### src/rtl/ball_link_sender_pkg.sv
// Shared definitions for the ball hand-off transmitter: opponent register map,
// frame layout, FSM state encodings and the ball-frame byte formatter.
package ball_link_pkg;

  localparam logic [7:0] REG_Y_HI = 8'd0;
  localparam logic [7:0] REG_Y_LO = 8'd1;
  localparam logic [7:0] REG_VY   = 8'd2;
  localparam logic [7:0] REG_GRAV = 8'd3;
  localparam logic [7:0] REG_SPD  = 8'd4;
  localparam logic [7:0] REG_GO   = 8'd5;
  localparam logic [7:0] REG_LOSE = 8'd6;

  localparam logic [7:0] GO_SET   = 8'h01;
  localparam logic [7:0] GO_CLR   = 8'h00;
  localparam logic [7:0] LOSE_SET = 8'h01;

  // Ball frame is six bytes (regs 0..5, last one sets go); index 6 is the go-clear write.
  localparam int         BALL_FRAME_LEN = 6;
  localparam logic [2:0] IDX_GO         = 3'(BALL_FRAME_LEN - 1);
  localparam logic [2:0] IDX_GO_CLR     = 3'(BALL_FRAME_LEN);

  typedef enum logic [2:0] {
    ST_IDLE,
    ST_LOAD,
    ST_SEND,
    ST_WAIT_RSP,
    ST_HOLD,
    ST_DONE,
    ST_ABORT
  } link_state_t;

  typedef enum logic [1:0] {
    WR_IDLE,
    WR_REQ,
    WR_GAP
  } wr_state_t;

  typedef enum logic {
    FR_BALL = 1'b0,
    FR_LOSE = 1'b1
  } frame_t;

  typedef struct packed {
    logic [9:0] y;
    logic [7:0] vy;
    logic [1:0] grav;
    logic       spd;
  } ball_snap_t;

  typedef struct packed {
    logic [7:0] addr;
    logic [7:0] data;
  } i2c_wr_t;

  // Register/data pair for byte idx of the ball frame (idx 6 = go clear).
  function automatic i2c_wr_t ball_byte(input logic [2:0] idx, input ball_snap_t s);
    i2c_wr_t w;
    w.addr = REG_GO;
    w.data = GO_CLR;
    case (idx)
      3'd0:    begin w.addr = REG_Y_HI; w.data = {s.y[9:8], 6'b0};  end
      3'd1:    begin w.addr = REG_Y_LO; w.data = s.y[7:0];          end
      3'd2:    begin w.addr = REG_VY;   w.data = s.vy;              end
      3'd3:    begin w.addr = REG_GRAV; w.data = {6'b0, s.grav};    end
      3'd4:    begin w.addr = REG_SPD;  w.data = {7'b0, s.spd};     end
      IDX_GO:  begin w.addr = REG_GO;   w.data = GO_SET;            end
      default: begin w.addr = REG_GO;   w.data = GO_CLR;            end
    endcase
    return w;
  endfunction

endpackage

### src/rtl/ball_link_sender_if.sv
// Byte-write command port between the hand-off transmitter and the I2C master core.
interface ball_link_i2c_if;
  logic       i2c_req;
  logic [7:0] i2c_reg_addr;
  logic [7:0] i2c_wdata;
  logic       i2c_ack;
  logic       i2c_err;

  modport master (
    output i2c_req, i2c_reg_addr, i2c_wdata,
    input  i2c_ack, i2c_err
  );

  modport slave (
    input  i2c_req, i2c_reg_addr, i2c_wdata,
    output i2c_ack, i2c_err
  );
endinterface

### src/rtl/ball_link_sender_byte_writer.sv
// Single register write to the opponent board: holds req with stable addr/data
// until ack/err, re-issues after err or response timeout, gives up after MAX_RETRY
// re-issues. Reports the outcome as a one-cycle wr_ok / wr_fail in the response cycle.
module link_byte_writer
  import ball_link_pkg::*;
#(
  parameter int ACK_TIMEOUT = 250_000,
  parameter int MAX_RETRY   = 3
) (
  input  logic           clk_25MHZ,
  input  logic           reset,
  input  logic           start,
  input  i2c_wr_t        wr,
  output logic           wr_ok,
  output logic           wr_fail,
  ball_link_i2c_if.master i2c
);

  localparam int TW = $clog2(ACK_TIMEOUT + 1);
  localparam int RW = $clog2(MAX_RETRY + 1);

  wr_state_t     st_q, st_d;
  logic [TW-1:0] timer_q, timer_d;
  logic [RW-1:0] retry_q, retry_d;
  i2c_wr_t       wr_q, wr_d;
  logic          req_q, req_d;
  logic          attempt_bad;

  assign i2c.i2c_req      = req_q;
  assign i2c.i2c_reg_addr = wr_q.addr;
  assign i2c.i2c_wdata    = wr_q.data;

  // Request sequencing; err beats ack, ack beats a timeout landing in the same cycle.
  always_comb begin
    st_d        = st_q;
    timer_d     = timer_q;
    retry_d     = retry_q;
    wr_d        = wr_q;
    req_d       = req_q;
    wr_ok       = 1'b0;
    wr_fail     = 1'b0;
    attempt_bad = i2c.i2c_err || (!i2c.i2c_ack && (timer_q == '0));
    case (st_q)
      WR_IDLE: begin
        if (start) begin
          wr_d    = wr;
          req_d   = 1'b1;
          timer_d = TW'(ACK_TIMEOUT - 1);
          retry_d = '0;
          st_d    = WR_REQ;
        end
      end
      WR_REQ: begin
        if (attempt_bad) begin
          req_d = 1'b0;
          if (retry_q == RW'(MAX_RETRY)) begin
            wr_fail = 1'b1;
            st_d    = WR_IDLE;
          end else begin
            retry_d = retry_q + 1'b1;
            st_d    = WR_GAP;
          end
        end else if (i2c.i2c_ack) begin
          req_d = 1'b0;
          wr_ok = 1'b1;
          st_d  = WR_IDLE;
        end else begin
          timer_d = timer_q - 1'b1;
        end
      end
      WR_GAP: begin
        req_d   = 1'b1;
        timer_d = TW'(ACK_TIMEOUT - 1);
        st_d    = WR_REQ;
      end
      default: st_d = WR_IDLE;
    endcase
  end

  // Writer registers; reset drops req immediately.
  always_ff @(posedge clk_25MHZ or posedge reset) begin
    if (reset) begin
      st_q    <= WR_IDLE;
      timer_q <= '0;
      retry_q <= '0;
      wr_q    <= '0;
      req_q   <= 1'b0;
    end else begin
      st_q    <= st_d;
      timer_q <= timer_d;
      retry_q <= retry_d;
      wr_q    <= wr_d;
      req_q   <= req_d;
    end
  end

endmodule

### src/rtl/ball_link_sender.sv
// Ball hand-off transmitter: snapshots ball state on a trigger rising edge and writes
// it as a register frame to the opponent board, then pulses go; also forwards LOSE.
//
//  state       | meaning
//  IDLE        | waiting for lose request or ball trigger edge
//  LOAD        | frame selected, byte index reset
//  SEND        | hand current byte to the writer
//  WAIT_RSP    | writer busy; choose next byte / HOLD / DONE / ABORT
//  HOLD        | go register held at 1 for GO_HOLD_CYCLES before clearing
//  DONE        | tx_done pulse
//  ABORT       | tx_error pulse (byte failed after all retries)
module ball_link_sender
  import ball_link_pkg::*;
#(
  parameter int GO_HOLD_CYCLES = 25_000,
  parameter int ACK_TIMEOUT    = 250_000,
  parameter int MAX_RETRY      = 3
) (
  input  logic            clk_25MHZ,
  input  logic            reset,
  input  logic            ball_send_trigger,
  input  logic            send_lose,
  input  logic [9:0]      ball_y,
  input  logic [7:0]      ball_vy,
  input  logic [1:0]      gravity_phase,
  input  logic            speed_fast,
  ball_link_i2c_if.master i2c,
  output logic            busy,
  output logic            tx_done,
  output logic            tx_error
);

  localparam int HW = $clog2(GO_HOLD_CYCLES + 1);

  link_state_t   state_q, state_d;
  frame_t        frame_q, frame_d;
  logic [2:0]    idx_q, idx_d;
  logic [HW-1:0] hold_q, hold_d;
  ball_snap_t    snap_q, snap_d;
  logic          trig_q, trig_d;
  logic          lose_pending_q, lose_pending_d;
  logic          ball_pending_q, ball_pending_d;
  logic          ball_edge;
  logic          wr_start, wr_ok, wr_fail;
  i2c_wr_t       wr_cmd;

  assign ball_edge = ball_send_trigger & ~trig_q;
  assign busy      = (state_q != ST_IDLE);
  assign tx_done   = (state_q == ST_DONE);
  assign tx_error  = (state_q == ST_ABORT);

  link_byte_writer #(
    .ACK_TIMEOUT (ACK_TIMEOUT),
    .MAX_RETRY   (MAX_RETRY)
  ) u_writer (
    .clk_25MHZ (clk_25MHZ),
    .reset     (reset),
    .start     (wr_start),
    .wr        (wr_cmd),
    .wr_ok     (wr_ok),
    .wr_fail   (wr_fail),
    .i2c       (i2c)
  );

  // Frame sequencing: lose wins over a simultaneous ball start, which is then deferred.
  always_comb begin
    state_d        = state_q;
    frame_d        = frame_q;
    idx_d          = idx_q;
    hold_d         = hold_q;
    snap_d         = snap_q;
    trig_d         = ball_send_trigger;
    lose_pending_d = lose_pending_q;
    ball_pending_d = ball_pending_q;
    wr_start       = 1'b0;
    if (frame_q == FR_LOSE) begin
      wr_cmd.addr = REG_LOSE;
      wr_cmd.data = LOSE_SET;
    end else begin
      wr_cmd = ball_byte(idx_q, snap_q);
    end
    if (send_lose && (state_q != ST_IDLE)) lose_pending_d = 1'b1;
    case (state_q)
      ST_IDLE: begin
        if (ball_edge) snap_d = '{y: ball_y, vy: ball_vy, grav: gravity_phase, spd: speed_fast};
        if (send_lose || lose_pending_q) begin
          frame_d        = FR_LOSE;
          lose_pending_d = 1'b0;
          if (ball_edge) ball_pending_d = 1'b1;
          state_d        = ST_LOAD;
        end else if (ball_edge || ball_pending_q) begin
          frame_d        = FR_BALL;
          ball_pending_d = 1'b0;
          state_d        = ST_LOAD;
        end
      end
      ST_LOAD: begin
        idx_d   = '0;
        state_d = ST_SEND;
      end
      ST_SEND: begin
        wr_start = 1'b1;
        state_d  = ST_WAIT_RSP;
      end
      ST_WAIT_RSP: begin
        if (wr_fail) begin
          state_d = ST_ABORT;
        end else if (wr_ok) begin
          if ((frame_q == FR_LOSE) || (idx_q == IDX_GO_CLR)) begin
            state_d = ST_DONE;
          end else if (idx_q == IDX_GO) begin
            hold_d  = HW'(GO_HOLD_CYCLES - 1);
            state_d = ST_HOLD;
          end else begin
            idx_d   = idx_q + 3'd1;
            state_d = ST_SEND;
          end
        end
      end
      ST_HOLD: begin
        if (hold_q == '0) begin
          idx_d   = IDX_GO_CLR;
          state_d = ST_SEND;
        end else begin
          hold_d = hold_q - 1'b1;
        end
      end
      ST_DONE:  state_d = ST_IDLE;
      ST_ABORT: state_d = ST_IDLE;
      default:  state_d = ST_IDLE;
    endcase
  end

  // Sequencer registers; reset abandons any frame and pending requests.
  always_ff @(posedge clk_25MHZ or posedge reset) begin
    if (reset) begin
      state_q        <= ST_IDLE;
      frame_q        <= FR_BALL;
      idx_q          <= '0;
      hold_q         <= '0;
      snap_q         <= '0;
      trig_q         <= 1'b0;
      lose_pending_q <= 1'b0;
      ball_pending_q <= 1'b0;
    end else begin
      state_q        <= state_d;
      frame_q        <= frame_d;
      idx_q          <= idx_d;
      hold_q         <= hold_d;
      snap_q         <= snap_d;
      trig_q         <= trig_d;
      lose_pending_q <= lose_pending_d;
      ball_pending_q <= ball_pending_d;
    end
  end

endmodule

### src/flat_wrapper.sv
// flat-port wrapper written by rule: the top's interface ports become plain ports
module ball_link_sender_flat import ball_link_pkg::*;
#(
  parameter int GO_HOLD_CYCLES = 25_000,
  parameter int ACK_TIMEOUT    = 250_000,
  parameter int MAX_RETRY      = 3
)
  (clk_25MHZ, reset, ball_send_trigger, send_lose, ball_y, ball_vy, gravity_phase, speed_fast, busy, tx_done, tx_error, i2c_i2c_req, i2c_i2c_reg_addr, i2c_i2c_wdata, i2c_i2c_ack, i2c_i2c_err);
  ball_link_i2c_if i2c_i ();
  input  logic clk_25MHZ;
  input  logic reset;
  input  logic ball_send_trigger;
  input  logic send_lose;
  input  logic [9:0] ball_y;
  input  logic [7:0] ball_vy;
  input  logic [1:0] gravity_phase;
  input  logic speed_fast;
  output logic busy;
  output logic tx_done;
  output logic tx_error;
  output wire logic [$bits(i2c_i.i2c_req)-1:0] i2c_i2c_req;
  output wire logic [$bits(i2c_i.i2c_reg_addr)-1:0] i2c_i2c_reg_addr;
  output wire logic [$bits(i2c_i.i2c_wdata)-1:0] i2c_i2c_wdata;
  input wire logic [$bits(i2c_i.i2c_ack)-1:0] i2c_i2c_ack;
  input wire logic [$bits(i2c_i.i2c_err)-1:0] i2c_i2c_err;
  assign i2c_i2c_req = i2c_i.i2c_req;
  assign i2c_i2c_reg_addr = i2c_i.i2c_reg_addr;
  assign i2c_i2c_wdata = i2c_i.i2c_wdata;
  assign i2c_i.i2c_ack = i2c_i2c_ack;
  assign i2c_i.i2c_err = i2c_i2c_err;
  ball_link_sender #(.GO_HOLD_CYCLES(GO_HOLD_CYCLES), .ACK_TIMEOUT(ACK_TIMEOUT), .MAX_RETRY(MAX_RETRY)) u_core (.clk_25MHZ(clk_25MHZ), .reset(reset), .ball_send_trigger(ball_send_trigger), .send_lose(send_lose), .ball_y(ball_y), .ball_vy(ball_vy), .gravity_phase(gravity_phase), .speed_fast(speed_fast), .i2c(i2c_i), .busy(busy), .tx_done(tx_done), .tx_error(tx_error));
endmodule
### config.mk
export PLATFORM = asap7
export DESIGN_NAME = ball_link_sender_flat
export DESIGN_NICKNAME = d
export VERILOG_FILES = /design/src/rtl/ball_link_sender_pkg.sv /design/src/rtl/ball_link_sender_if.sv /design/src/rtl/ball_link_sender_byte_writer.sv /design/src/rtl/ball_link_sender.sv /design/src/flat_wrapper.sv
export SDC_FILE = /design/constraint.sdc
export NUM_CORES = 1
export LEC_CHECK = 0
export ABC_AREA = 1
export BUFFER_PORTS_ARGS = -buffer_cell BUFx4_ASAP7_75t_R
export CELL_PAD_IN_SITES_DETAIL_PLACEMENT = 2
export CELL_PAD_IN_SITES_GLOBAL_PLACEMENT = 2
export CORE_MARGIN = 3
export CORE_UTILIZATION = 41
export CORNER = TC
export CTS_BUF_LIST = BUFx16f_ASAP7_75t_R
export DETAILED_ROUTE_END_ITERATION = 10
export GPL_TIMING_DRIVEN = 0
export PLACE_DENSITY = 0.81
export SYNTH_ARGS = -nofsm -noshare
export SYNTH_HDL_FRONTEND = slang
export SYNTH_SLANG_ARGS = --single-unit
### constraint.sdc
# times in ps, capacitances in fF
create_clock -name clk_25MHZ -period 400 [get_ports clk_25MHZ]
set_clock_uncertainty 15 [all_clocks]
set_input_delay 0 -clock clk_25MHZ [delete_from_list [all_inputs] [get_ports clk_25MHZ]]
set_output_delay 0 -clock clk_25MHZ [all_outputs]
set_load 0.5 [all_outputs]
==> results.toml <==
[drt]
drt_wl_total_mm = 2.08
routedWlPerCell_microns = 2.50
drc_errors = 0
viasPerCell = 6.48
antenna_left = 0
route.m4.wl_microns = 129
m3_length_mm = 1.09
first_pass_iters = 5
initialDrtViolationCount = 98
wl_m2_microns = 773
vias = 5395

[yosys]
netlist_instances = 519
netlist_top_cells_count = "87 x INVx1, 80 x DFFASRHQNx1, 67 x NAND2x1"
synthArstFlopShare_pct = 100
syn-cell-area_sq_um = 70.3
yosysMostFrequentCell = "INVx1"
synth_xor_area_share_pct = 3.42
synthAdderAreaFrac_pct = 0
synthFlopType = "DFFASRHQNx1"
netlist_top_cells_area = "DFFASRHQNx1 43%, NAND2x1 8.3%, NOR2x1 7.0%"
yosysSeqAreaShare_pct = 43.1
synth-simple-area-share_pct = 25.4
synth.top_cell.area_share_pct = 43.1
synth_warnings = 1
synth_cell_types = 33
postSynthAreaPerCell_sq_um = 0.135
ys_ff_latch = 80
synth_comb_area_leader = "simple AND/OR/NAND/NOR gates"
synth_compound_area_share_pct = 19.9
synth_largest_area_cell = "DFFASRHQNx1"

[timing]
final_max_slew_viol_count = 0
worst_pin_slew_ps = 87.3
setup_viol = 0
timing_hold_violations_final = 0
slew_headroom_pct = 72.7
max_freq_mhz = 2600
period_needed_ps = 384
fin_setup_tns_ps = 0
worst_slack_ps = 15.7
min_period_over_period_pct = 96.1
rsz0062_at_grt = "no"

[critical_path]
worstSetupEndpointType = "register"
crit_required_ps = 416
cp_max_fo = 10
cp.arrival_ps = 400
start_kind = "register"
critical_path_class = "reg -> reg"

[cts]
ctsResizeCount = 0
cts_tree = "built"
clock_path_buffers = 2
clk_root_buffer_cell = "BUFx16f"
cts.sinks = 80
clk_latency_ps = 50
cts_htree_levels = 3
numCtsBuffers = 9
cts.clk_slew.worst_paths_ps = 13

[finish]
antenna_cells = 0
final_layout_size_suffix_gt1_share_pct = 28.5
layout.cells.non_filler = 832
nets = 760
area_growth_pct = 29.0
fillerInstances = 1171
seqCellArea_sq_um = 30.3
multiInputGateArea_sq_um = 34.2

[pwr]
p_leak_nw = 68.2
p_per_area_nw_per_um2 = 14100
peakVddDrop_mv = 3.72

[grt]
grt_use_m2_pct = 13.9
grt_pass1_vias = 5360
m4_usage_pct = 1.85
grt_max_degree = 43
grt_usage_pct = 6.92
grt_pass1_wl_mm = 3.16
m3_usage_pct = 15.1
grt_overflow = 0
gr-max-usage-layer = "M3"

[floorplanning]
row_count = 47
fp.dieW_microns = 19.1
die_area_sq_um = 365
initial_core_util_pct = 42.4
pin_count = 47
die_y_microns = 19.1
coreArea_sq_um = 166

[placed_design]
place_congestion = 0.568
dp.cells = 738
post-place-ws_ps = 0.707
port_buffers = 40
dp_hpwl_mm = 1.26

[job]
maxCapViolCount = 0

[hold_path]
min_path_type = "in -> async"

[outcome]
status = "finished, final reports clean"
==> metrics by stage <==
| step | cell area (sq um) | utilization [%] | total power [mW] | hold WS, ps |
|---|---|---|---|---|
| 2_1_floorplan | 73.9 | - | 0.829 | -25.4 |
| 3_3_place_gp | 80.8 | 48.7 | 0.924 | -1.74 |
| 3_5_place_dp | 81.6 | 49.2 | 0.939 | -1.68 |
| 4_1_cts | 90.6 | 54.6 | 1.26 | 0.332 |
| 5_1_grt | 90.7 | 54.7 | 1.32 | 5.84 |
| 6_report | 90.7 | 54.7 | 1.28 | 4.44 |
==> cell type report <==
type | count | area share (%)
timing repair buffer | 120 | 11.6
inverter | 89 | 4.35
clock inverter | 7 | 0.643
buffer | 19 | 1.91
tie | 85 | 4.10
clock buffer | 9 | 3.18
multi-input combinational | 329 | 37.7
sequential | 80 | 33.4
tap | 94 | 3.02
==> power by group <==
group	leakage (nW)	total (mW)	switching [mW]	internal (mW)
registers	13.7	0.396	0.0739	0.322
clock network	5.27	0.275	0.113	0.162
logic	49.2	0.610	0.339	0.271
==> worst max-delay path, cell delays in order (launching register included) <==
cell	delay (ps)
DFFASRHQNx1	82
NAND2x2	30
NOR2x2	26
NAND2x2	30
NOR2x2	27
AOI21x1	31
BUFx3	27
OA21x2	23
BUFx6f	21
BUFx12f	21
OAI21x1	15
NAND2x2	13
==> per-layer routing <==
metal	up-vias	part of all wire, %
M2	3105	37
M3	243	52
M5	0	4.3
M1	1994	-
M7	-	0
M6	0	0
M4	53	6.2
==> flip-flops by register name, summed over array words and instances, names as in the netlist <==
name,cells
u_core.snap_q,21
u_core.u_writer.timer_q,18
u_core.hold_q,15
u_core.u_writer.i2c.i2c_wdata,8
u_core.idx_q,3
u_core.state_q,3
u_core.u_writer.i2c.i2c_reg_addr,3
u_core.u_writer.retry_q,2
u_core.u_writer.st_q,2
u_core.ball_pending_q,1
u_core.frame_q,1
u_core.lose_pending_q,1
u_core.trig_q,1
u_core.u_writer.i2c.i2c_req,1
==> kinds of logic after synthesis <==
family	count (synthesis)
and+or+nand+nor	187
AOI/OAI and AO/OA	127
buffers and inverters	108
DFF	80
xor gates and xnor gates	15
other	2
==> repair_timing <==
item	4_1_cts	5_1_grt
hold endpoints to repair	69	0
setup endpoints to repair	0	9
setup buffers	0	2
hold buffers	76	0
==> cells in the final DEF, fill, tap and decap left out, types with 2 or more instances in the layout <==
cell type and instances:
INVx4 2, AND4x2 2, NOR2x1 56, OA21x2 10, TIEHIx1 80, AOI21x1 29
BUFx6f 2, BUFx2 91, INVx2 4, BUFx16f 10, AND4x1 3, OAI21x1 30
OR3x1 8, AND3x1 19, OA211x2 2, NAND2x1 67, XOR2x2 7, AND2x2 10
AO21x1 36, INVx3 2, XNOR2x2 8, AO221x1 2, BUFx4 40, TIELOx1 5
NOR3x1 6, DFFASRHQNx1 80, AOI22x1 5, NAND3x1 3, AO32x1 4, NAND2x2 7
AO22x1 8, NOR2x2 5, INVx1 86, BUFx3 3
==> path summary, 6_finish.rpt <==
path	from	endpoint	slack, ps	cells past startpoint
max in group asynchronous	reset	u_core.hold_q[6]$_DFFE_PP0P_	300	6
min	reset	u_core.snap_q[3]$_DFFE_PP0P_	4	5
min in group clk_25MHZ	i2c_i2c_err	u_core.u_writer.timer_q[14]$_DFFE_PP0P_	6	5
min reg2reg	u_core.u_writer.i2c.i2c_reg_addr[1]$_DFFE_PP0P_	u_core.u_writer.i2c.i2c_reg_addr[1]$_DFFE_PP0P_	44	1
max	u_core.u_writer.timer_q[0]$_DFFE_PP0P_	u_core.u_writer.timer_q[0]$_DFFE_PP0P_	16	11
max reg2reg	u_core.u_writer.timer_q[0]$_DFFE_PP0P_	u_core.u_writer.timer_q[0]$_DFFE_PP0P_	16	11
Power figures use the tool's default switching activity.
